Note: the PDK is modified. The flow below ran on ASAP7 with modified .lib files, in which the cells' delays, pin capacitances and power were randomly rescaled. The results are therefore not those of the original ASAP7. The other PDK files (.lef, .gds, wire RC) are unchanged.

## src/rtl/random_pool_arbiter_if.sv

```systemverilog
// Consumer-side bundle for random_pool_arbiter: RNG byte handshake, client
// request/ack lines, delivered word and pool status.
interface random_pool_arbiter_if #(
  parameter int unsigned RATE       = 8,
  parameter int unsigned CLIENTS    = 4,
  parameter int unsigned DEPTH      = 16,
  parameter int unsigned WORD_BYTES = 4
);
  localparam int unsigned FILL_W = $clog2(DEPTH) + 1;

  logic [RATE-1:0]            rng_data;
  logic                       rng_valid;
  logic                       rng_received;
  logic [CLIENTS-1:0]         req;
  logic [CLIENTS-1:0]         ack;
  logic [WORD_BYTES*RATE-1:0] word;
  logic [FILL_W-1:0]          fill;
  logic                       health_fail;

  modport master (
    output rng_data, rng_valid, req,
    input  rng_received, ack, word, fill, health_fail
  );

  modport slave (
    input  rng_data, rng_valid, req,
    output rng_received, ack, word, fill, health_fail
  );
endinterface

```

## src/rtl/random_pool_arbiter.sv

```systemverilog
// Pools RNG chunks in a FIFO, health-tests the stream for repeats, and hands
// each assembled word to exactly one client in round-robin order.
module random_pool_arbiter #(
  parameter int unsigned RATE         = 8,
  parameter int unsigned CLIENTS      = 4,
  parameter int unsigned DEPTH        = 16,
  parameter int unsigned WORD_BYTES   = 4,
  parameter int unsigned REPEAT_LIMIT = 4
) (
  input  logic                 clk,
  input  logic                 rst,
  random_pool_arbiter_if.slave bus
);
  localparam int unsigned PTR_W  = $clog2(DEPTH);
  localparam int unsigned FILL_W = PTR_W + 1;
  localparam int unsigned CLI_W  = (CLIENTS > 1) ? $clog2(CLIENTS) : 1;
  localparam int unsigned CNT_W  = (WORD_BYTES > 1) ? $clog2(WORD_BYTES) : 1;
  localparam int unsigned RUN_W  = $clog2(REPEAT_LIMIT + 1);
  localparam int unsigned WORD_W = WORD_BYTES * RATE;

  typedef enum logic [1:0] {IDLE, COLLECT, DELIVER} state_e;

  state_e             state_q;
  logic [CLI_W-1:0]   sel_q;
  logic [CLI_W-1:0]   last_grant_q;
  logic [CNT_W-1:0]   cnt_q;
  logic [WORD_W-1:0]  acc_q;
  logic [WORD_W-1:0]  word_q;
  logic [CLIENTS-1:0] ack_q;

  logic [RATE-1:0]    mem_q [DEPTH];
  logic [PTR_W-1:0]   wr_ptr_q;
  logic [PTR_W-1:0]   rd_ptr_q;
  logic [FILL_W-1:0]  fill_q;

  logic [RATE-1:0]    last_chunk_q;
  logic [RUN_W-1:0]   run_q;
  logic               health_fail_q;

  logic               rng_received;
  logic [RUN_W-1:0]   run_d;
  logic               trip;
  logic               push;
  logic               abort;
  logic               pop;
  logic [RATE-1:0]    pop_data;
  logic [WORD_W-1:0]  acc_d;
  logic               grant_found;
  logic [CLI_W-1:0]   grant_idx;

  // Handshake, repeat-run tracking and pop qualification
  always_comb begin
    rng_received = bus.rng_valid && (fill_q < FILL_W'(DEPTH)) && !health_fail_q && !rst;
    run_d        = (bus.rng_data == last_chunk_q) ? run_q + RUN_W'(1) : RUN_W'(1);
    trip         = rng_received && (run_d >= RUN_W'(REPEAT_LIMIT));
    push         = rng_received && !trip;
    abort        = health_fail_q || trip;
    pop          = (state_q == COLLECT) && !abort && bus.req[sel_q] && (fill_q != '0);
    pop_data     = mem_q[rd_ptr_q];
    acc_d        = acc_q;
    acc_d[32'(cnt_q) * RATE +: RATE] = pop_data;
  end

  // Round-robin search starting just after the last granted client
  always_comb begin
    logic [31:0] cand;
    grant_found = 1'b0;
    grant_idx   = '0;
    cand        = '0;
    for (int unsigned i = 1; i <= CLIENTS; i++) begin
      cand = (32'(last_grant_q) + i) % CLIENTS;
      if (!grant_found && bus.req[CLI_W'(cand)]) begin
        grant_found = 1'b1;
        grant_idx   = CLI_W'(cand);
      end
    end
  end

  // Chunk pool; a health failure flushes it
  always_ff @(posedge clk) begin
    if (rst || health_fail_q) begin
      wr_ptr_q <= '0;
      rd_ptr_q <= '0;
      fill_q   <= '0;
    end else begin
      if (push) begin
        mem_q[wr_ptr_q] <= bus.rng_data;
        wr_ptr_q        <= wr_ptr_q + PTR_W'(1);
      end
      if (pop) begin
        rd_ptr_q <= rd_ptr_q + PTR_W'(1);
      end
      fill_q <= fill_q + FILL_W'(push) - FILL_W'(pop);
    end
  end

  // Repetition-count health test, sticky until reset
  always_ff @(posedge clk) begin
    if (rst) begin
      last_chunk_q  <= '0;
      run_q         <= '0;
      health_fail_q <= 1'b0;
    end else if (rng_received) begin
      last_chunk_q <= bus.rng_data;
      run_q        <= run_d;
      if (trip) begin
        health_fail_q <= 1'b1;
      end
    end
  end

  // Arbiter FSM: ack and word register on the last pop so they show in DELIVER
  always_ff @(posedge clk) begin
    if (rst) begin
      state_q      <= IDLE;
      sel_q        <= '0;
      last_grant_q <= CLI_W'(CLIENTS - 1);
      cnt_q        <= '0;
      acc_q        <= '0;
      word_q       <= '0;
      ack_q        <= '0;
    end else begin
      ack_q <= '0;
      case (state_q)
        IDLE: begin
          if (grant_found && !abort) begin
            sel_q   <= grant_idx;
            cnt_q   <= '0;
            acc_q   <= '0;
            state_q <= COLLECT;
          end
        end
        COLLECT: begin
          if (abort || !bus.req[sel_q]) begin
            cnt_q   <= '0;
            acc_q   <= '0;
            state_q <= IDLE;
          end else if (pop) begin
            acc_q <= acc_d;
            if (cnt_q == CNT_W'(WORD_BYTES - 1)) begin
              word_q       <= acc_d;
              ack_q[sel_q] <= 1'b1;
              state_q      <= DELIVER;
            end else begin
              cnt_q <= cnt_q + CNT_W'(1);
            end
          end
        end
        DELIVER: begin
          last_grant_q <= sel_q;
          state_q      <= IDLE;
        end
        default: state_q <= IDLE;
      endcase
    end
  end

  assign bus.rng_received = rng_received;
  assign bus.ack          = ack_q;
  assign bus.word         = word_q;
  assign bus.fill         = fill_q;
  assign bus.health_fail  = health_fail_q;

endmodule
```

## src/flat_wrapper.sv

```systemverilog
// flat-port wrapper written by rule: the top's interface ports become plain ports
module random_pool_arbiter_flat 
#(
  parameter int unsigned RATE         = 8,
  parameter int unsigned CLIENTS      = 4,
  parameter int unsigned DEPTH        = 16,
  parameter int unsigned WORD_BYTES   = 4,
  parameter int unsigned REPEAT_LIMIT = 4
)
  (clk, rst, bus_rng_data, bus_rng_valid, bus_req, bus_rng_received, bus_ack, bus_word, bus_fill, bus_health_fail);
  random_pool_arbiter_if #(.RATE(RATE), .CLIENTS(CLIENTS), .DEPTH(DEPTH), .WORD_BYTES(WORD_BYTES)) bus_i ();
  input  logic clk;
  input  logic rst;
  input wire logic [$bits(bus_i.rng_data)-1:0] bus_rng_data;
  input wire logic [$bits(bus_i.rng_valid)-1:0] bus_rng_valid;
  input wire logic [$bits(bus_i.req)-1:0] bus_req;
  output wire logic [$bits(bus_i.rng_received)-1:0] bus_rng_received;
  output wire logic [$bits(bus_i.ack)-1:0] bus_ack;
  output wire logic [$bits(bus_i.word)-1:0] bus_word;
  output wire logic [$bits(bus_i.fill)-1:0] bus_fill;
  output wire logic [$bits(bus_i.health_fail)-1:0] bus_health_fail;
  assign bus_i.rng_data = bus_rng_data;
  assign bus_i.rng_valid = bus_rng_valid;
  assign bus_i.req = bus_req;
  assign bus_rng_received = bus_i.rng_received;
  assign bus_ack = bus_i.ack;
  assign bus_word = bus_i.word;
  assign bus_fill = bus_i.fill;
  assign bus_health_fail = bus_i.health_fail;
  random_pool_arbiter #(.RATE(RATE), .CLIENTS(CLIENTS), .DEPTH(DEPTH), .WORD_BYTES(WORD_BYTES), .REPEAT_LIMIT(REPEAT_LIMIT)) u_core (.clk(clk), .rst(rst), .bus(bus_i));
endmodule
```

## config.mk

```make
export PLATFORM = asap7
export DESIGN_NAME = random_pool_arbiter_flat
export DESIGN_NICKNAME = d
export VERILOG_FILES = /design/src/rtl/random_pool_arbiter_if.sv /design/src/rtl/random_pool_arbiter.sv /design/src/flat_wrapper.sv
export SDC_FILE = /design/constraint.sdc
export NUM_CORES = 1
export LEC_CHECK = 0
export BUFFER_PORTS_ARGS = -buffer_cell BUFx4_ASAP7_75t_R
export CAP_MARGIN = 20
export CORE_MARGIN = 2
export CORE_UTILIZATION = 55
export CORNER = WC
export DETAILED_ROUTE_END_ITERATION = 10
export PLACE_DENSITY = 0.75
export REMOVE_ABC_BUFFERS = 1
export SETUP_SLACK_MARGIN = 15.0
export SLEW_MARGIN = 10
export SYNTH_ARGS = -nofsm -noshare
export SYNTH_HDL_FRONTEND = slang
export SYNTH_SLANG_ARGS = --single-unit
export WC_NLDM_LIB_FILES = /design/modified/asap7sc7p5t_AO_RVT_SS_nldm_211120.lib /design/modified/asap7sc7p5t_INVBUF_RVT_SS_nldm_220122.lib /design/modified/asap7sc7p5t_OA_RVT_SS_nldm_211120.lib /design/modified/asap7sc7p5t_SIMPLE_RVT_SS_nldm_211120.lib /design/modified/asap7sc7p5t_SEQ_RVT_SS_nldm_220123.lib
```

## constraint.sdc

```tcl
# times in ps, capacitances in fF
create_clock -name clk -period 1890 [get_ports clk]
set_input_delay 378 -clock clk [delete_from_list [all_inputs] [get_ports clk]]
set_output_delay 378 -clock clk [all_outputs]
set_load 1 [all_outputs]
```

## asap7_excerpts/config.mk

```make
# From asap7/config.mk (excerpt)
# The design's config.mk overrides what is set with ?=.
export DONT_USE_CELLS          = *x1p*_ASAP7* *xp*_ASAP7*
export DONT_USE_CELLS          += SDF* ICG*
export PLACE_DENSITY ?= 0.60
export MIN_ROUTING_LAYER       ?= M2
export MIN_CLK_ROUTING_LAYER   ?= M4
export MAX_ROUTING_LAYER       ?= M7
```

## asap7_excerpts/tech.lef

```lef
# From asap7/lef/asap7_tech_1x_201209.lef (excerpt)
LAYER M2
  TYPE ROUTING ;
  DIRECTION HORIZONTAL ;
  WIDTH 0.018 ;
  PITCH 0.045 0.036 ;
END M2
LAYER M3
  TYPE ROUTING ;
  DIRECTION VERTICAL ;
  PITCH 0.036 ;
  WIDTH 0.018 ;
END M3
LAYER M4
  TYPE ROUTING ;
  DIRECTION HORIZONTAL ;
  PITCH 0.048 ;
  WIDTH 0.024 ;
END M4
LAYER M5
  TYPE ROUTING ;
  DIRECTION VERTICAL ;
  PITCH 0.048 ;
  WIDTH 0.024 ;
END M5
LAYER M6
  TYPE ROUTING ;
  DIRECTION HORIZONTAL ;
  PITCH 0.064 ;
  WIDTH 0.032 ;
END M6
LAYER M7
  TYPE ROUTING ;
  DIRECTION VERTICAL ;
  PITCH 0.064 ;
  WIDTH 0.032 ;
  TYPE ROUTING ;
  DIRECTION VERTICAL ;
END M7
# From asap7/lef/asap7sc7p5t_28_R_1x_220121a.lef (excerpt)
SITE asap7sc7p5t
  CLASS CORE ;
  SIZE 0.054 BY 0.270 ;
END asap7sc7p5t
```

## asap7_excerpts/setRC.tcl

```tcl
# From asap7/setRC.tcl (excerpt)
# Resistance in kohm and capacitance in fF, per um of wire. Final timing uses extracted values instead.
set_layer_rc -layer M2 -resistance 4.62311E-02 -capacitance 1.84542E-01
set_layer_rc -layer M3 -resistance 3.63251E-02 -capacitance 1.53955E-01
set_layer_rc -layer M4 -resistance 2.03083E-02 -capacitance 1.89434E-01
set_layer_rc -layer M5 -resistance 1.93005E-02 -capacitance 1.71593E-01
set_layer_rc -layer M6 -resistance 1.18619E-02 -capacitance 1.76146E-01
set_layer_rc -layer M7 -resistance 1.25311E-02 -capacitance 1.47030E-01
set_wire_rc -signal -resistance 3.23151E-02 -capacitance 1.73323E-01
set_wire_rc -clock -resistance 5.13971E-02 -capacitance 1.44549E-01
```

## asap7_excerpts/modified/cells.lib

```liberty
/* modified .lib: these are not the original PDK's values */
/* An excerpt, not the whole library; the values are the modified ones that the flow read. Cells:
   for some kinds of gate, the type with the most total area after synthesis of run 1. Some cells of
   the worst setup path after layout of run 1 are included. Delay tables are given for some arcs of
   that path, cut to the rows and columns near its slews and loads. The other tables are samples,
   cut to their first index points. Units and nominal conditions, the same in each file, are given
   once. Other cells, attributes and tables are omitted. */
/* /design/modified/asap7sc7p5t_AO_RVT_SS_nldm_211120.lib (modified) */
library (asap7sc7p5t_AO_RVT_SS_nldm_211120) {
  delay_model : table_lookup;
  capacitive_load_unit (1,ff);
  leakage_power_unit : "1pW";
  time_unit : "1ps";
  voltage_unit : "1V";
  nom_voltage : 0.63;
  lu_table_template (delay_template_7x7_x1) {
    variable_1 : input_net_transition;
    variable_2 : total_output_net_capacitance;
  }
  cell (AO21x1_ASAP7_75t_R) {
    area : 0.08748;
    leakage_power () {
      value : 1946.6;
    }
    pin (Y) {
      direction : output;
      function : "(A1 * A2) + (B)";
      timing () {
        related_pin : "A1";
        timing_sense : positive_unate;
        timing_type : combinational;
        cell_rise (delay_template_7x7_x1) {
          index_1 ("5, 10");
          index_2 ("0.72, 1.44, 2.88");
          values ( \
            "43.4188, 52.658, 69.6803", \
            "45.6407, 54.8854, 71.9052" \
          );
        }
      }
    }
    pin (A1) {
      direction : input;
      capacitance : 0.535086;
      rise_capacitance : 0.535086;
      fall_capacitance : 0.527342;
    }
    pin (A2) {
      direction : input;
      capacitance : 0.549382;
      rise_capacitance : 0.549135;
      fall_capacitance : 0.549382;
    }
    pin (B) {
      direction : input;
      capacitance : 0.550307;
      rise_capacitance : 0.546355;
      fall_capacitance : 0.550307;
    }
  }
}
/* /design/modified/asap7sc7p5t_INVBUF_RVT_SS_nldm_220122.lib (modified) */
library (asap7sc7p5t_INVBUF_RVT_SS_nldm_211120) {
  lu_table_template (delay_template_7x7_x1) {
    variable_1 : input_net_transition;
    variable_2 : total_output_net_capacitance;
  }
  cell (BUFx2_ASAP7_75t_R) {
    area : 0.0729;
    leakage_power () {
      value : 2357.38;
    }
    pin (Y) {
      direction : output;
      function : "A";
    }
    pin (A) {
      direction : input;
      capacitance : 0.43559;
      rise_capacitance : 0.43559;
      fall_capacitance : 0.435482;
    }
  }
  cell (BUFx4_ASAP7_75t_R) {
    area : 0.10206;
    pin (Y) {
      direction : output;
      function : "A";
      timing () {
        related_pin : "A";
        timing_sense : positive_unate;
        timing_type : combinational;
        cell_rise (delay_template_7x7_x1) {
          index_1 ("20, 40, 80");
          index_2 ("2.88, 5.76, 11.52");
          values ( \
            "63.7599, 73.5642, 90.445", \
            "76.3573, 86.1008, 102.974", \
            "98.0848, 108.035, 124.922" \
          );
        }
        cell_fall (delay_template_7x7_x1) {
          index_1 ("5, 10");
          index_2 ("11.52, 23.04");
          values ( \
            "88.9569, 114.302", \
            "91.6329, 116.93" \
          );
        }
      }
    }
    pin (A) {
      direction : input;
      capacitance : 0.439791;
      rise_capacitance : 0.439791;
      fall_capacitance : 0.439146;
    }
  }
  cell (INVx1_ASAP7_75t_R) {
    area : 0.04374;
    leakage_power () {
      value : 707.158;
    }
    pin (Y) {
      direction : output;
      function : "!A";
      timing () {
        related_pin : "A";
        timing_sense : negative_unate;
        timing_type : combinational;
        cell_rise (delay_template_7x7_x1) {
          index_1 ("20, 40");
          index_2 ("0.72, 1.44");
          values ( \
            "15.5142, 20.4294", \
            "20.5711, 27.3627" \
          );
        }
      }
    }
    pin (A) {
      direction : input;
      capacitance : 0.480376;
      rise_capacitance : 0.480376;
      fall_capacitance : 0.479833;
    }
  }
}
/* /design/modified/asap7sc7p5t_OA_RVT_SS_nldm_211120.lib (modified) */
library (asap7sc7p5t_OA_RVT_SS_nldm_211120) {
  lu_table_template (delay_template_7x7_x1) {
    variable_1 : input_net_transition;
    variable_2 : total_output_net_capacitance;
  }
  power_lut_template (power_template_7x7_x1) {
    variable_1 : input_transition_time;
    variable_2 : total_output_net_capacitance;
  }
  cell (OA21x2_ASAP7_75t_R) {
    area : 0.10206;
    leakage_power () {
      value : 2271.07;
    }
    pin (Y) {
      direction : output;
      function : "(A1 * B) + (A2 * B)";
      timing () {
        related_pin : "A1";
        timing_sense : positive_unate;
        timing_type : combinational;
        cell_rise (delay_template_7x7_x1) {
          index_1 ("5, 10");
          index_2 ("1.44, 2.88, 5.76");
          values ( \
            "35.9348, 42.8394, 54.8907", \
            "37.7568, 44.6709, 56.7261" \
          );
        }
      }
      internal_power () {
        related_pin : "B";
        when : "(!A1 * A2)";
        rise_power (power_template_7x7_x1) {
          index_1 ("5, 10, 20");
          index_2 ("1.44, 2.88, 5.76");
          values ( \
            "0.203728, 0.212677, 0.221016", \
            "0.200877, 0.209512, 0.217994", \
            "0.196063, 0.203882, 0.212352" \
          );
        }
      }
    }
    pin (A1) {
      direction : input;
      capacitance : 0.389884;
      rise_capacitance : 0.386332;
      fall_capacitance : 0.389884;
    }
    pin (A2) {
      direction : input;
      capacitance : 0.412622;
      rise_capacitance : 0.412622;
      fall_capacitance : 0.41203;
    }
    pin (B) {
      direction : input;
      capacitance : 0.404022;
      rise_capacitance : 0.404022;
      fall_capacitance : 0.399416;
    }
  }
}
/* /design/modified/asap7sc7p5t_SIMPLE_RVT_SS_nldm_211120.lib (modified) */
library (asap7sc7p5t_SIMPLE_RVT_SS_nldm_211120) {
  lu_table_template (delay_template_7x7_x1) {
    variable_1 : input_net_transition;
    variable_2 : total_output_net_capacitance;
  }
  power_lut_template (power_template_7x7_x1) {
    variable_1 : input_transition_time;
    variable_2 : total_output_net_capacitance;
  }
  cell (AND2x2_ASAP7_75t_R) {
    area : 0.08748;
    leakage_power () {
      value : 1987.44;
    }
    pin (Y) {
      direction : output;
      function : "(A * B)";
      timing () {
        related_pin : "A";
        timing_sense : positive_unate;
        timing_type : combinational;
        cell_rise (delay_template_7x7_x1) {
          index_1 ("5, 10, 20");
          index_2 ("1.44, 2.88, 5.76");
          values ( \
            "30.8814, 37.0735, 47.9796", \
            "32.4376, 38.6267, 49.5404", \
            "35.2965, 41.4662, 52.3766" \
          );
        }
      }
    }
    pin (A) {
      direction : input;
      capacitance : 0.443021;
      rise_capacitance : 0.443021;
      fall_capacitance : 0.432782;
    }
    pin (B) {
      direction : input;
      capacitance : 0.485484;
      rise_capacitance : 0.484989;
      fall_capacitance : 0.485484;
    }
  }
  cell (FAx1_ASAP7_75t_R) {
    area : 0.20412;
    leakage_power () {
      value : 2557.92;
    }
    pin (CON) {
      direction : output;
      function : "(!A * !B) + (!A * !CI) + (!B * !CI)";
      timing () {
        related_pin : "A";
        timing_sense : negative_unate;
        timing_type : combinational;
        cell_rise (delay_template_7x7_x1) {
          index_1 ("5, 10");
          index_2 ("0.72, 1.44");
          values ( \
            "50.7922, 67.0411", \
            "53.7591, 70.0577" \
          );
        }
      }
    }
    pin (SN) {
      direction : output;
      function : "(A * B * !CI) + (A * !B * CI) + (!A * B * CI) + (!A * !B * !CI)";
    }
    pin (A) {
      direction : input;
      capacitance : 1.32832;
      rise_capacitance : 1.32832;
      fall_capacitance : 1.32571;
    }
    pin (B) {
      direction : input;
      capacitance : 1.45342;
      rise_capacitance : 1.45261;
      fall_capacitance : 1.45342;
    }
    pin (CI) {
      direction : input;
      capacitance : 1.10292;
      rise_capacitance : 1.09929;
      fall_capacitance : 1.10292;
    }
  }
  cell (NAND2x1_ASAP7_75t_R) {
    area : 0.08748;
    leakage_power () {
      value : 826.119;
    }
    pin (Y) {
      direction : output;
      function : "(!A) + (!B)";
      timing () {
        related_pin : "A";
        timing_sense : negative_unate;
        timing_type : combinational;
        cell_rise (delay_template_7x7_x1) {
          index_1 ("5, 10, 20");
          index_2 ("0.72, 1.44, 2.88");
          values ( \
            "15.2472, 20.0818, 29.5474", \
            "16.9219, 21.7981, 31.303", \
            "20.5254, 25.372, 34.8772" \
          );
        }
      }
      internal_power () {
        related_pin : "B";
        rise_power (power_template_7x7_x1) {
          index_1 ("5, 10, 20");
          index_2 ("0.72, 1.44, 2.88");
          values ( \
            "0.156382, 0.161274, 0.164832", \
            "0.14996, 0.156084, 0.160326", \
            "0.144972, 0.148276, 0.15446" \
          );
        }
      }
    }
    pin (A) {
      direction : input;
      capacitance : 0.721421;
      rise_capacitance : 0.721421;
      fall_capacitance : 0.696088;
    }
    pin (B) {
      direction : input;
      capacitance : 0.721066;
      rise_capacitance : 0.720995;
      fall_capacitance : 0.721066;
    }
  }
  cell (NOR2x1_ASAP7_75t_R) {
    area : 0.08748;
    leakage_power () {
      value : 825.043;
    }
    pin (Y) {
      direction : output;
      function : "(!A * !B)";
      timing () {
        related_pin : "A";
        timing_sense : negative_unate;
        timing_type : combinational;
        cell_rise (delay_template_7x7_x1) {
          index_1 ("5, 10, 20");
          index_2 ("0.72, 1.44, 2.88");
          values ( \
            "12.8291, 17.1072, 25.57", \
            "14.3307, 18.6405, 27.1381", \
            "16.93, 21.2721, 29.8213" \
          );
        }
      }
    }
    pin (A) {
      direction : input;
      capacitance : 0.799174;
      rise_capacitance : 0.776128;
      fall_capacitance : 0.799174;
    }
    pin (B) {
      direction : input;
      capacitance : 0.812306;
      rise_capacitance : 0.812306;
      fall_capacitance : 0.810841;
    }
  }
  cell (OR3x1_ASAP7_75t_R) {
    area : 0.08748;
    leakage_power () {
      value : 1033.5;
    }
    pin (Y) {
      direction : output;
      function : "(A) + (B) + (C)";
      timing () {
        related_pin : "B";
        timing_sense : positive_unate;
        timing_type : combinational;
        cell_fall (delay_template_7x7_x1) {
          index_1 ("40, 80, 160");
          index_2 ("0.72, 1.44, 2.88");
          values ( \
            "54.969, 61.057, 70.946", \
            "63.2176, 69.5503, 79.7933", \
            "75.0926, 81.7461, 92.3379" \
          );
        }
      }
    }
    pin (A) {
      direction : input;
      capacitance : 0.554671;
      rise_capacitance : 0.554671;
      fall_capacitance : 0.553923;
    }
    pin (B) {
      direction : input;
      capacitance : 0.516012;
      rise_capacitance : 0.509352;
      fall_capacitance : 0.516012;
    }
    pin (C) {
      direction : input;
      capacitance : 0.516538;
      rise_capacitance : 0.507515;
      fall_capacitance : 0.516538;
    }
  }
  cell (XOR2x2_ASAP7_75t_R) {
    area : 0.16038;
    leakage_power () {
      value : 2995.29;
    }
    pin (Y) {
      direction : output;
      function : "(A * !B) + (!A * B)";
      timing () {
        related_pin : "A";
        timing_sense : positive_unate;
        timing_type : combinational;
        when : "!B";
        cell_rise (delay_template_7x7_x1) {
          index_1 ("5, 10, 20");
          index_2 ("1.44, 2.88");
          values ( \
            "33.6925, 39.92", \
            "35.1781, 41.3923", \
            "37.7373, 43.9513" \
          );
        }
      }
    }
    pin (A) {
      direction : input;
      capacitance : 0.915035;
      rise_capacitance : 0.846188;
      fall_capacitance : 0.915035;
    }
    pin (B) {
      direction : input;
      capacitance : 0.973248;
      rise_capacitance : 0.973248;
      fall_capacitance : 0.964604;
    }
  }
}
/* /design/modified/asap7sc7p5t_SEQ_RVT_SS_nldm_220123.lib (modified) */
library (asap7sc7p5t_SEQ_RVT_SS_nldm_220123) {
  lu_table_template (delay_template_7x7) {
    variable_1 : input_net_transition;
    variable_2 : total_output_net_capacitance;
  }
  power_lut_template (passive_power_template_7x1) {
    variable_1 : input_transition_time;
  }
  cell (DFFHQNx1_ASAP7_75t_R) {
    area : 0.2916;
    leakage_power () {
      value : 2581.56;
    }
    pin (QN) {
      direction : output;
      function : "IQN";
      timing () {
        related_pin : "CLK";
        timing_sense : non_unate;
        timing_type : rising_edge;
        cell_rise (delay_template_7x7) {
          index_1 ("5, 10, 20");
          index_2 ("0.72, 1.44, 2.88");
          values ( \
            "101.273, 112.506, 130.899", \
            "103.93, 115.155, 133.556", \
            "109.34, 120.557, 138.952" \
          );
        }
      }
    }
    pin (CLK) {
      direction : input;
      capacitance : 0.424306;
      rise_capacitance : 0.424239;
      fall_capacitance : 0.424306;
      internal_power () {
        when : "(!D * !QN)";
        fall_power (passive_power_template_7x1) {
          index_1 ("5, 10");
          values ( \
            "0.442276, 0.440215" \
          );
        }
      }
    }
    pin (D) {
      direction : input;
      capacitance : 0.49849;
      rise_capacitance : 0.49849;
      fall_capacitance : 0.492724;
    }
    ff (IQN,IQNN) {
      clocked_on : "CLK";
      next_state : "!D";
    }
  }
}
```

(results with the modified .lib)
Cells and area after synthesis of run 1, for the excerpt's cell types.
Instances and area: DFFHQNx1 (number 225, area 65.610 um^2); NAND2x1 (number 227, area 19.858 um^2); OA21x2 (number 137, area 13.982 um^2); BUFx2 (number 135, area 9.842 um^2); INVx1 (number 139, area 6.080 um^2); AO21x1 (number 41, area 3.587 um^2); NOR2x1 (number 34, area 2.974 um^2); AND2x2 (number 28, area 2.449 um^2); OR3x1 (number 27, area 2.362 um^2); XOR2x2 (number 10, area 1.604 um^2); FAx1 (number 1, area 0.204 um^2); other types (26) (number 379, area 42.355 um^2); all cells (number 1383, area 170.907 um^2).

Slew, load and delay along the final worst setup path of run 1. Loads are pin plus wire capacitance. Wire resistance can move a delay away from a plain table lookup.

Path type: input port to output port. Input arrival: 378.0 ps.

Arc by arc: BUFx4 (arc A to Y, edges fall to fall, wire delay to the input 0.1 ps, input slew 0.2 ps, fanout 14, output load 13.65 fF, arc delay 89.3 ps, arrival at the output 467.4 ps); OR3x1 (arc B to Y, edges fall to fall, wire delay to the input 4.7 ps, input slew 82.1 ps, fanout 3, output load 1.76 fF, arc delay 72.1 ps, arrival at the output 544.3 ps); INVx1 (arc A to Y, edges fall to rise, wire delay to the input 0.1 ps, input slew 34.3 ps, fanout 2, output load 1.13 fF, arc delay 22.7 ps, arrival at the output 567.0 ps); BUFx4 (arc A to Y, edges rise to rise, wire delay to the input 0.1 ps, input slew 26.6 ps, fanout 1, output load 1.53 fF, arc delay 63.3 ps, arrival at the output 630.4 ps).

Data arrival time: 630.7 ps. Data required time: 1512.0 ps. Path slack: 881.3 ps.

(results with the modified .lib)
==> flow_summary.toml, run 1 <==
[pwr]
swShare = 0.222
internal-power_w = 0.000205
sequentialPowerShare = 0.452
p_switching_w = 0.0000591
powerDensity_nw_per_um2 = 1600
comb_power_share = 0.168
power.share.clock = 0.380
total_leakage_power_nw = 2150
power.ir.vdd_worst_uv = 509

[place]
gp_congestion = 0.548
dpl.hpwl_mm = 1.87
port-buffer-count = 57

[yosys]
post_synth_num_cell_types = 37
synth.cell_area_um2 = 171
synthesis_warnings = 1
syn_area_per_cell_um2 = 0.124
synth-seq-area-share = 0.384
netlist_instances = 1383
postSynthRegisterBits = 225

[cells_and_area]
flow.area_growth_from_synthesis_pct = -2.65
commonest_cells_after_routing_fill_and_taps_aside = "NAND2x1_ASAP7_75t_R, DFFHQNx1_ASAP7_75t_R, INVx1_ASAP7_75t_R"
layout.nets = 1228
final_common_cell = "NAND2x1_ASAP7_75t_R"
drive_above_1_share = 0.354
diodes = 0

[critical_path]
critPathBufInv = 3
timing.critical_path.arrival_ps = 631
crit_path_start_kind = "input pin"
crit_path_max_fanout = 14
critical-path-top-cell-by-count = "BUFx4_ASAP7_75t_R"
kind_of_end_point_of_the_critical_path = "output port"
critical_path.max_stage_delay_ps = 89
worst_path_max_delay_cell = "BUFx4_ASAP7_75t_R"
cp_data_required_time_ps = 1512
critical_path_class = "input pin to output port"
timing.critical_path.max_delay_family = "buffers and inverters"
crit_chain = "BUFx4, OR3x1, INVx1, BUFx4"

[global_routing]
grt_pass1_wl_mm = 4.55
first_global_vias = 8927
groute.usage.overall = 0.0735
global_route.overflow_total = 0
grt_max_degree = 67

[route]
drt-wirelength-per-cell_um = 2.15
firstDrtPassIters = 3
routed_wirelength_mm = 2.93
vias_post_dr = 10000
first_iter_violations = 260
drt_drc_violations_left = 0
post_drt_via_cell_ratio = 7.34
final_ant_viol_nets = 0

[floorplanning]
die_height_um = 21.6
boundaryPins = 58
starting_density_of_the_core = 0.564
fp.dieArea_um2 = 468
row_count = 64
die_x_um = 21.6
core_area_um2 = 303

[timing]
worst_hold_slack_ps = 122
setup_viol = 0
setup_tns_ps = 0
grt_setup_unrepaired = "no"
clock_skew_ps = 17.9
period_utilisation_layout = 0.534
final_max_slew_viol_count = 0
final_period_minus_worst_setup_slack_ps = 1009
timing_hold_violations_final = 0
max_slew_margin = 0.161
timing.fmax_mhz = 991
tightest_slew_ps = 269

[clock_tree]
clk_pin_slew_worst_paths_ps = 39
cts-htree-levels = 1
cts_inserted_buffers = 30
clk_root_buffer_cell = "BUFx4_ASAP7_75t_R"
post_cts_hold_buffer_count = 0
ctsLongestPathBuffers = 3
clock_latency_reported_for_the_late_side_of_the_worst_skew_pair_ps = 253
tritoncts = "done"
post_cts_resized = 0
clock_sink_count = 225
postCtsSetupBuffers = 0

[hold_path]
hold_path_class = "register to register"

[run_status]
status = "finished, final reports clean"

[run]
drv.max_cap_violation_count = 0
## synthesized netlist by cell type
library cell	instances	share of area
AO32x1_ASAP7_75t_R	4	0.0027
OAI21x1_ASAP7_75t_R	20	0.014
XNOR2x2_ASAP7_75t_R	8	0.0075
NAND2x1_ASAP7_75t_R	227	0.12
AO22x1_ASAP7_75t_R	21	0.016
DFFHQNx1_ASAP7_75t_R	225	0.38
OA31x2_ASAP7_75t_R	4	0.0051
XOR2x2_ASAP7_75t_R	10	0.0094
NOR3x1_ASAP7_75t_R	5	0.0047
OR3x1_ASAP7_75t_R	27	0.014
NOR2x1_ASAP7_75t_R	34	0.017
BUFx2_ASAP7_75t_R	135	0.058
AND2x2_ASAP7_75t_R	28	0.014
OR5x1_ASAP7_75t_R	8	0.0055
AND3x1_ASAP7_75t_R	19	0.0097
FAx1_ASAP7_75t_R	1	0.0012
OA21x2_ASAP7_75t_R	137	0.082
AO21x2_ASAP7_75t_R	1	0.00060
AO31x2_ASAP7_75t_R	4	0.0055
BUFx3_ASAP7_75t_R	101	0.052
INVx2_ASAP7_75t_R	1	0.00034
AO21x1_ASAP7_75t_R	41	0.021
AOI21x1_ASAP7_75t_R	4	0.0027
NAND3x1_ASAP7_75t_R	1	0.00094
AND3x2_ASAP7_75t_R	1	0.00060
OR3x2_ASAP7_75t_R	3	0.0018
AOI211x1_ASAP7_75t_R	1	0.0010
OR4x2_ASAP7_75t_R	1	0.00068
BUFx6f_ASAP7_75t_R	10	0.0085
AND4x1_ASAP7_75t_R	6	0.0036
XNOR2x1_ASAP7_75t_R	3	0.0031
INVx1_ASAP7_75t_R	139	0.036
OA211x2_ASAP7_75t_R	104	0.071
BUFx4f_ASAP7_75t_R	23	0.016
OR4x1_ASAP7_75t_R	17	0.010
OR2x2_ASAP7_75t_R	8	0.0041
AND2x4_ASAP7_75t_R	1	0.00085
## worst register-to-register path: stages, from the launching register on
cell and delay [ps]:
DFFHQNx1_ASAP7_75t_R 157, INVx2_ASAP7_75t_R 40, OR3x1_ASAP7_75t_R 43, BUFx3_ASAP7_75t_R 101
AO31x2_ASAP7_75t_R 213, AO21x1_ASAP7_75t_R 115, FAx1_ASAP7_75t_R 93, XNOR2x2_ASAP7_75t_R 62
XNOR2x2_ASAP7_75t_R 45, AND2x2_ASAP7_75t_R 31
## state kept, by name, summed over array words and instances (netlist names), 3 cells and up, named ones only
register and flops:
u_core.last_chunk_q 8, u_core.run_q 3, u_core.mem_q 128, u_core.bus.word 32, u_core.acc_q 24, u_core.bus.fill 5
u_core.bus.ack 4, u_core.wr_ptr_q 4, u_core.rd_ptr_q 4
## kinds of logic after synthesis
group | synth area share
buffers and inverters | 0.169
AO/OA/AOI/OAI | 0.221
flip-flops | 0.384
AND/OR/NAND/NOR | 0.204
adder cells (fa/ha/maj) | 0.00119
XOR/XNOR | 0.0200
## metrics by stage
step | setup slack, ps | power, W | utilization | area, um^2 | cells
2_1_floorplan | 411 | 0.000162 | - | 148 | 1114
3_3_place_gp | 681 | 0.000169 | 0.523 | 159 | 1308
3_5_place_dp | 674 | 0.000169 | 0.523 | 159 | 1308
4_1_cts | 878 | 0.000267 | 0.549 | 166 | 1364
5_1_grt | 871 | 0.000274 | 0.549 | 166 | 1364
6_report | 881 | 0.000266 | 0.549 | 166 | 1364
## final cells by class
| cell class | instances | area, um^2 |
|---|---|---|
| clock buffers | 53 | 7.42 |
| clock inverters | 3 | 0.219 |
| fillers | 1528 | 137 |
| inverters | 140 | 6.15 |
| multi-input cells | 749 | 76.3 |
| flip-flops and latches | 225 | 65.7 |
| well taps | 128 | 3.73 |
| repair buffers | 66 | 6.84 |
## final timing paths
path,start,to,slack (ps),cells after the start
worst max register to register,u_core.bus.health_fail$_SDFFE_PP0P_,u_core.bus.fill[2]$_SDFF_PP0_,971,9
worst min register to register,u_core.rd_ptr_q[2]$_SDFFE_PP0P_,register,122,2
worst max-delay path,rst,bus_rng_received,881,4
worst min-delay path,u_core.rd_ptr_q[2]$_SDFFE_PP0P_,register,122,2
## power by group through the flow
stage | clock (W) | sequential [W] | combinational [W]
final | 0.000101 | 0.000120 | 0.0000446
after global routing | 0.000106 | 0.000121 | 0.0000466
after CTS | 0.000102 | 0.000120 | 0.0000446
after detailed placement | 0 | 0.000125 | 0.0000445
after global placement | 0 | 0.000125 | 0.0000442
after floorplan | 0 | 0.000126 | 0.0000356
## routing by layer
layer,wire (um),vias to the layer above,GRT usage
M3,1400,431,0.150
M2,1230,5495,0.180
M4,229,63,0.0141
M7,0,-,0
M1,-,4023,-
M6,0,0,0
M5,60,0,0.0109
(Power assumes the default switching activity.)
==> run 2, diff against run 1 <==
==> constraint.sdc (replaced) <==
# times in ps, capacitances in fF
create_clock -name clk -period 990 [get_ports clk]
set_input_delay 198 -clock clk [delete_from_list [all_inputs] [get_ports clk]]
set_output_delay 198 -clock clk [all_outputs]
set_load 1 [all_outputs]
(results with the modified .lib)
==> run 2 against run 1 <==
Sequential power up 91%. Cell count rose by 0.95%. Core utilization is 0.39 points higher. Flip-flop and latch count stayed put. Combinational power up 93%. Largest cell class unchanged.
==> flow_summary.toml, run 2 (synthesis results as in run 1) <==
[run_status]
status = "finished, final reports clean"

[clock_tree]
clk_root_buffer_cell = "BUFx4_ASAP7_75t_R"
post_cts_hold_buffer_count = 0
cts_inserted_buffers = 30
clock_latency_reported_for_the_late_side_of_the_worst_skew_pair_ps = 261
ctsLongestPathBuffers = 3
cts-htree-levels = 1
clock_sink_count = 225
tritoncts = "done"
post_cts_resized = 0
postCtsSetupBuffers = 0
clk_pin_slew_worst_paths_ps = 40

[place]
port-buffer-count = 57
dpl.hpwl_mm = 1.93
place_ws_ps = 70.9
gp_congestion = 0.564
placedInstanceArea_um2 = 160

[timing]
worst_hold_slack_ps = 73.9
final_max_slew_viol_count = 0
setup_viol = 0
clock_skew_ps = 21.6
worst_setup_slack_after_layout_ps = 75.8
period_utilisation_layout = 0.923
tightest_slew_ps = 232
timing_hold_violations_final = 0
max_slew_margin = 0.275
timing.fmax_mhz = 1090
grt_setup_unrepaired = "no"
final_period_minus_worst_setup_slack_ps = 914

[run]
drv.max_cap_violation_count = 0

[route]
firstDrtPassIters = 4
final_ant_viol_nets = 0
detail_route.wirelength.m2_mm = 1.24
vias_post_dr = 9985
detailroute.wirelength.m3_mm = 1.30
drt_drc_violations_left = 0
first_iter_violations = 203
m4_wirelength_um = 228
drt-wirelength-per-cell_um = 2.05
post_drt_via_cell_ratio = 7.25
routed_wirelength_mm = 2.82

[cells_and_area]
stdcell_area_um2 = 168
diodes = 0
drive_above_1_share = 0.360
commonest_cells_after_routing_fill_and_taps_aside = "NAND2x1_ASAP7_75t_R, DFFHQNx1_ASAP7_75t_R, INVx1_ASAP7_75t_R"
largest_register_ff_count = 128
final_common_cell = "NAND2x1_ASAP7_75t_R"
utilization = 0.553
fillCellCount = 1567
layout.nets = 1243
flow.area_growth_from_synthesis_pct = -1.96
largest-register = "u_core.mem_q"

[hold_path]
hold_path_class = "input pin to register"

[critical_path]
critical_path.max_stage_delay_ps = 140
cp_data_required_time_ps = 792
timing.critical_path.arrival_ps = 716
critical_path_class = "register to output port"
critPathBufInv = 3
worst_path_max_delay_cell = "DFFHQNx1_ASAP7_75t_R"
crit_path_max_fanout = 21
kind_of_end_point_of_the_critical_path = "output port"
crit_chain = "NAND2x1, OR3x1, BUFx3, INVx1, BUFx4"
crit_path_start_kind = "register"
timing.critical_path.max_delay_family = "buffers and inverters"

[global_routing]
grt_max_degree = 53
first_global_vias = 8883
global_route.overflow_total = 0
grt_pass1_wl_mm = 4.46
groute.usage.overall = 0.0714

[floorplanning]
die_x_um = 21.6
fp.dieArea_um2 = 468
die_height_um = 21.6
starting_density_of_the_core = 0.564
row_count = 64
core_area_um2 = 303
boundaryPins = 58

[pwr]
total_leakage_power_nw = 2180
powerDensity_nw_per_um2 = 2990
power.ir.vdd_worst_uv = 928
## run 2: changes by cell type in the layout (fill, tap and decap cells not counted), moves of 2 or more
cell / previous run / this run
BUFx4f_ASAP7_75t_R: 14 / 9
BUFx3_ASAP7_75t_R: 5 / 19
BUFx2_ASAP7_75t_R: 8 / 13
INVx3_ASAP7_75t_R: 3 / 1
## run 2: worst reg2reg max path: stages, from the launching register on
cell	delay, ps
DFFHQNx1_ASAP7_75t_R	166
OA21x2_ASAP7_75t_R	67
OR5x1_ASAP7_75t_R	92
OR3x1_ASAP7_75t_R	63
AO21x1_ASAP7_75t_R	72
AO21x1_ASAP7_75t_R	81
FAx1_ASAP7_75t_R	106
XNOR2x2_ASAP7_75t_R	84
XNOR2x2_ASAP7_75t_R	45
AND2x2_ASAP7_75t_R	31
## run 2: power breakdown
group | internal (W) | leakage, nW | total (W) | switching (W)
clock network | 0.000115 | 158 | 0.000186 | 0.0000707
logic | 0.0000502 | 1470 | 0.0000859 | 0.0000342
registers | 0.000221 | 556 | 0.000229 | 0.00000785
## run 2: final cells by class
type,instances,area (um^2),share of cell area
sequential,225,65.7,0.392
multi-input combinational,749,76.3,0.456
tap,128,3.73,0.0223
inverter,140,6.15,0.0367
clock inverter,2,0.423,0.00252
clock buffer,52,7.03,0.0419
timing repair buffer,81,8.21,0.0490
## run 2: path summary, 6_finish.rpt
kind | from | end | slack, ps | depth (start not counted)
worst max-delay path | u_core.bus.fill[4]$_SDFF_PP0_ | bus_rng_received | 76 | 5
worst min-delay path | bus_req[0] | u_core.sel_q[0]$_SDFFE_PP0P_ | 74 | 4
worst max register to register | u_core.run_q[0]$_SDFFE_PP0P_ | u_core.bus.fill[2]$_SDFF_PP0_ | 147 | 9
worst min register to register | u_core.rd_ptr_q[2]$_SDFFE_PP0P_ | register | 121 | 2
## run 2: stage by stage
step | setup TNS, ps | total power, W | cells
3_5_place_dp | 0 | 0.000324 | 1322
4_1_cts | 0 | 0.000504 | 1376
3_3_place_gp | 0 | 0.000323 | 1322
5_1_grt | 0 | 0.000516 | 1377
6_report | 0 | 0.000501 | 1377
2_1_floorplan | -15129 | 0.000307 | 1114
## run 2: layer usage
metal  vias up  share of wire  GRT usage
M7           -              0          0
M6           0              0          0
M5           0          0.020    0.00968
M4          61          0.081     0.0164
M3         398           0.46      0.138
M2        5474           0.44      0.183
M1        4052              -          -
==> run 3, diff against run 2 <==
--- a/config.mk
+++ b/config.mk
@@ -12,7 +12,6 @@
 export CORNER = WC
 export DETAILED_ROUTE_END_ITERATION = 10
 export PLACE_DENSITY = 0.75
-export REMOVE_ABC_BUFFERS = 1
 export SETUP_SLACK_MARGIN = 15.0
 export SLEW_MARGIN = 10
 export SYNTH_ARGS = -nofsm -noshare
(results with the modified .lib)
==> run 3 against run 2 <==
Wire length grew 3.5%. Worst setup slack lost 1.2 ps. Design area shrank 0.24%. Critical endpoint unchanged. Highest routed layer unchanged.
==> flow_summary.toml, run 3 (synthesis results as in run 1) <==
[run_status]
status = "finished, final reports clean"

[route]
routed_wirelength_mm = 2.92
drt-wirelength-per-cell_um = 2.12
post_drt_via_cell_ratio = 7.38
final_ant_viol_nets = 0
firstDrtPassIters = 4
drt_drc_violations_left = 0
first_iter_violations = 235
vias_post_dr = 10100

[timing]
period_utilisation_layout = 0.925
final_period_minus_worst_setup_slack_ps = 915
setup_viol = 0
tightest_slew_ps = 234
clock_skew_ps = 18.8
setup_tns_ps = 0
max_slew_margin = 0.268
timing_hold_violations_final = 0
final_max_slew_viol_count = 0
grt_setup_unrepaired = "no"
timing.fmax_mhz = 1090

[yosys]
syn-num-nets = 1399

[critical_path]
crit_path_max_fanout = 21
cp_data_required_time_ps = 792
critical_path_class = "register to output port"
timing.critical_path.arrival_ps = 717
critical_path.max_stage_delay_ps = 158
kind_of_end_point_of_the_critical_path = "output port"
crit_path_start_kind = "register"
worst_path_max_delay_cell = "DFFHQNx1_ASAP7_75t_R"
crit_chain = "INVx2, OR3x1, BUFx3, INVx1, BUFx4"

[cells_and_area]
fillCellCount = 1528
drive_above_1_share = 0.359
flow.area_growth_from_synthesis_pct = -2.20
commonest_cells_after_routing_fill_and_taps_aside = "NAND2x1_ASAP7_75t_R, DFFHQNx1_ASAP7_75t_R, INVx1_ASAP7_75t_R"
diodes = 0
stdcell_area_um2 = 167
final_common_cell = "NAND2x1_ASAP7_75t_R"
largest_register_ff_count = 128
layout.nets = 1243
largest-register = "u_core.mem_q"

[clock_tree]
ctsLongestPathBuffers = 3
clk_root_buffer_cell = "BUFx4_ASAP7_75t_R"
cts_inserted_buffers = 30
clock_latency_reported_for_the_late_side_of_the_worst_skew_pair_ps = 253
tritoncts = "done"
post_cts_hold_buffer_count = 0
clock_sink_count = 225
cts-htree-levels = 1
post_cts_resized = 0
clk_pin_slew_worst_paths_ps = 40
postCtsSetupBuffers = 0

[hold_path]
hold_path_class = "input pin to register"

[floorplanning]
die_height_um = 21.6
row_count = 64
fp.dieArea_um2 = 468
boundaryPins = 58
starting_density_of_the_core = 0.564
die_x_um = 21.6
core_area_um2 = 303

[global_routing]
grt_pass1_wl_mm = 4.61
global_route.overflow_total = 0
first_global_vias = 9161
grt_max_degree = 57
groute.usage.overall = 0.0740

[place]
gp_congestion = 0.554
port-buffer-count = 57
placedInstanceArea_um2 = 160
dpl.hpwl_mm = 1.99

[pwr]
total_leakage_power_nw = 2180
powerDensity_nw_per_um2 = 2990
p_total_w = 0.000499
power.ir.vdd_worst_uv = 949

[run]
drv.max_cap_violation_count = 0
-- run 3: final cells by class --
type                            count  area [um^2]  share of cell area
Clock buffer                       51         7.01              0.0420
Clock inverter                      1       0.0875            0.000523
Inverter                          140         6.15              0.0368
Multi-Input combinational cell    749         76.3               0.457
Sequential cell                   225         65.7               0.393
Tap cell                          128         3.73              0.0223
Timing Repair Buffer               81         8.15              0.0488
-- run 3: worst paths after layout --
| kind | startpoint | end | slack, ps | cells past startpoint |
|---|---|---|---|---|
| setup / recovery | u_core.bus.health_fail$_SDFFE_PP0P_ | bus_rng_received | 75 | 5 |
| hold / removal | bus_rng_data[2] | u_core.mem_q[15][2]$_DFFE_PP_ | 31 | 2 |
| setup reg to reg | u_core.run_q[0]$_SDFFE_PP0P_ | u_core.bus.fill[2]$_SDFF_PP0_ | 131 | 9 |
| hold reg to reg | u_core.rd_ptr_q[2]$_SDFFE_PP0P_ | register | 123 | 2 |
-- run 3: power by group --
part	total, W	internal [W]	switching (W)	leakage, nW
combinational	0.0000867	0.0000501	0.0000351	1470
clock	0.000184	0.000114	0.0000698	156
sequential	0.000229	0.000221	0.00000723	556
-- run 3: through the flow --
stage | setup slack, ps | std cells | hold WS (ps) | utilization
after global routing | 31.7 | 1375 | 10.9 | 0.551
after detailed placement | 58.8 | 1323 | 127 | 0.528
after CTS | 67.1 | 1375 | 21.9 | 0.551
after floorplan | 50.6 | 1383 | 122 | -
final | 74.6 | 1375 | 30.7 | 0.551
after global placement | 75.4 | 1323 | 127 | 0.528
-- run 3: layer usage --
metal / GRT usage / wire (um) / part of all wire
M4: 0.0136 / 237 / 0.081
M7: 0 / 0 / 0
M5: 0.0111 / 64 / 0.022
M2: 0.183 / 1220 / 0.42
M3: 0.150 / 1400 / 0.48
M6: 0 / 0 / 0
-- run 3: critical path: cells and delay by family, from the launching register on --
kind	cells	cell delay [ps]
DFF	1	158
buffers and inverters	4	242
and+or+nand+nor	1	62
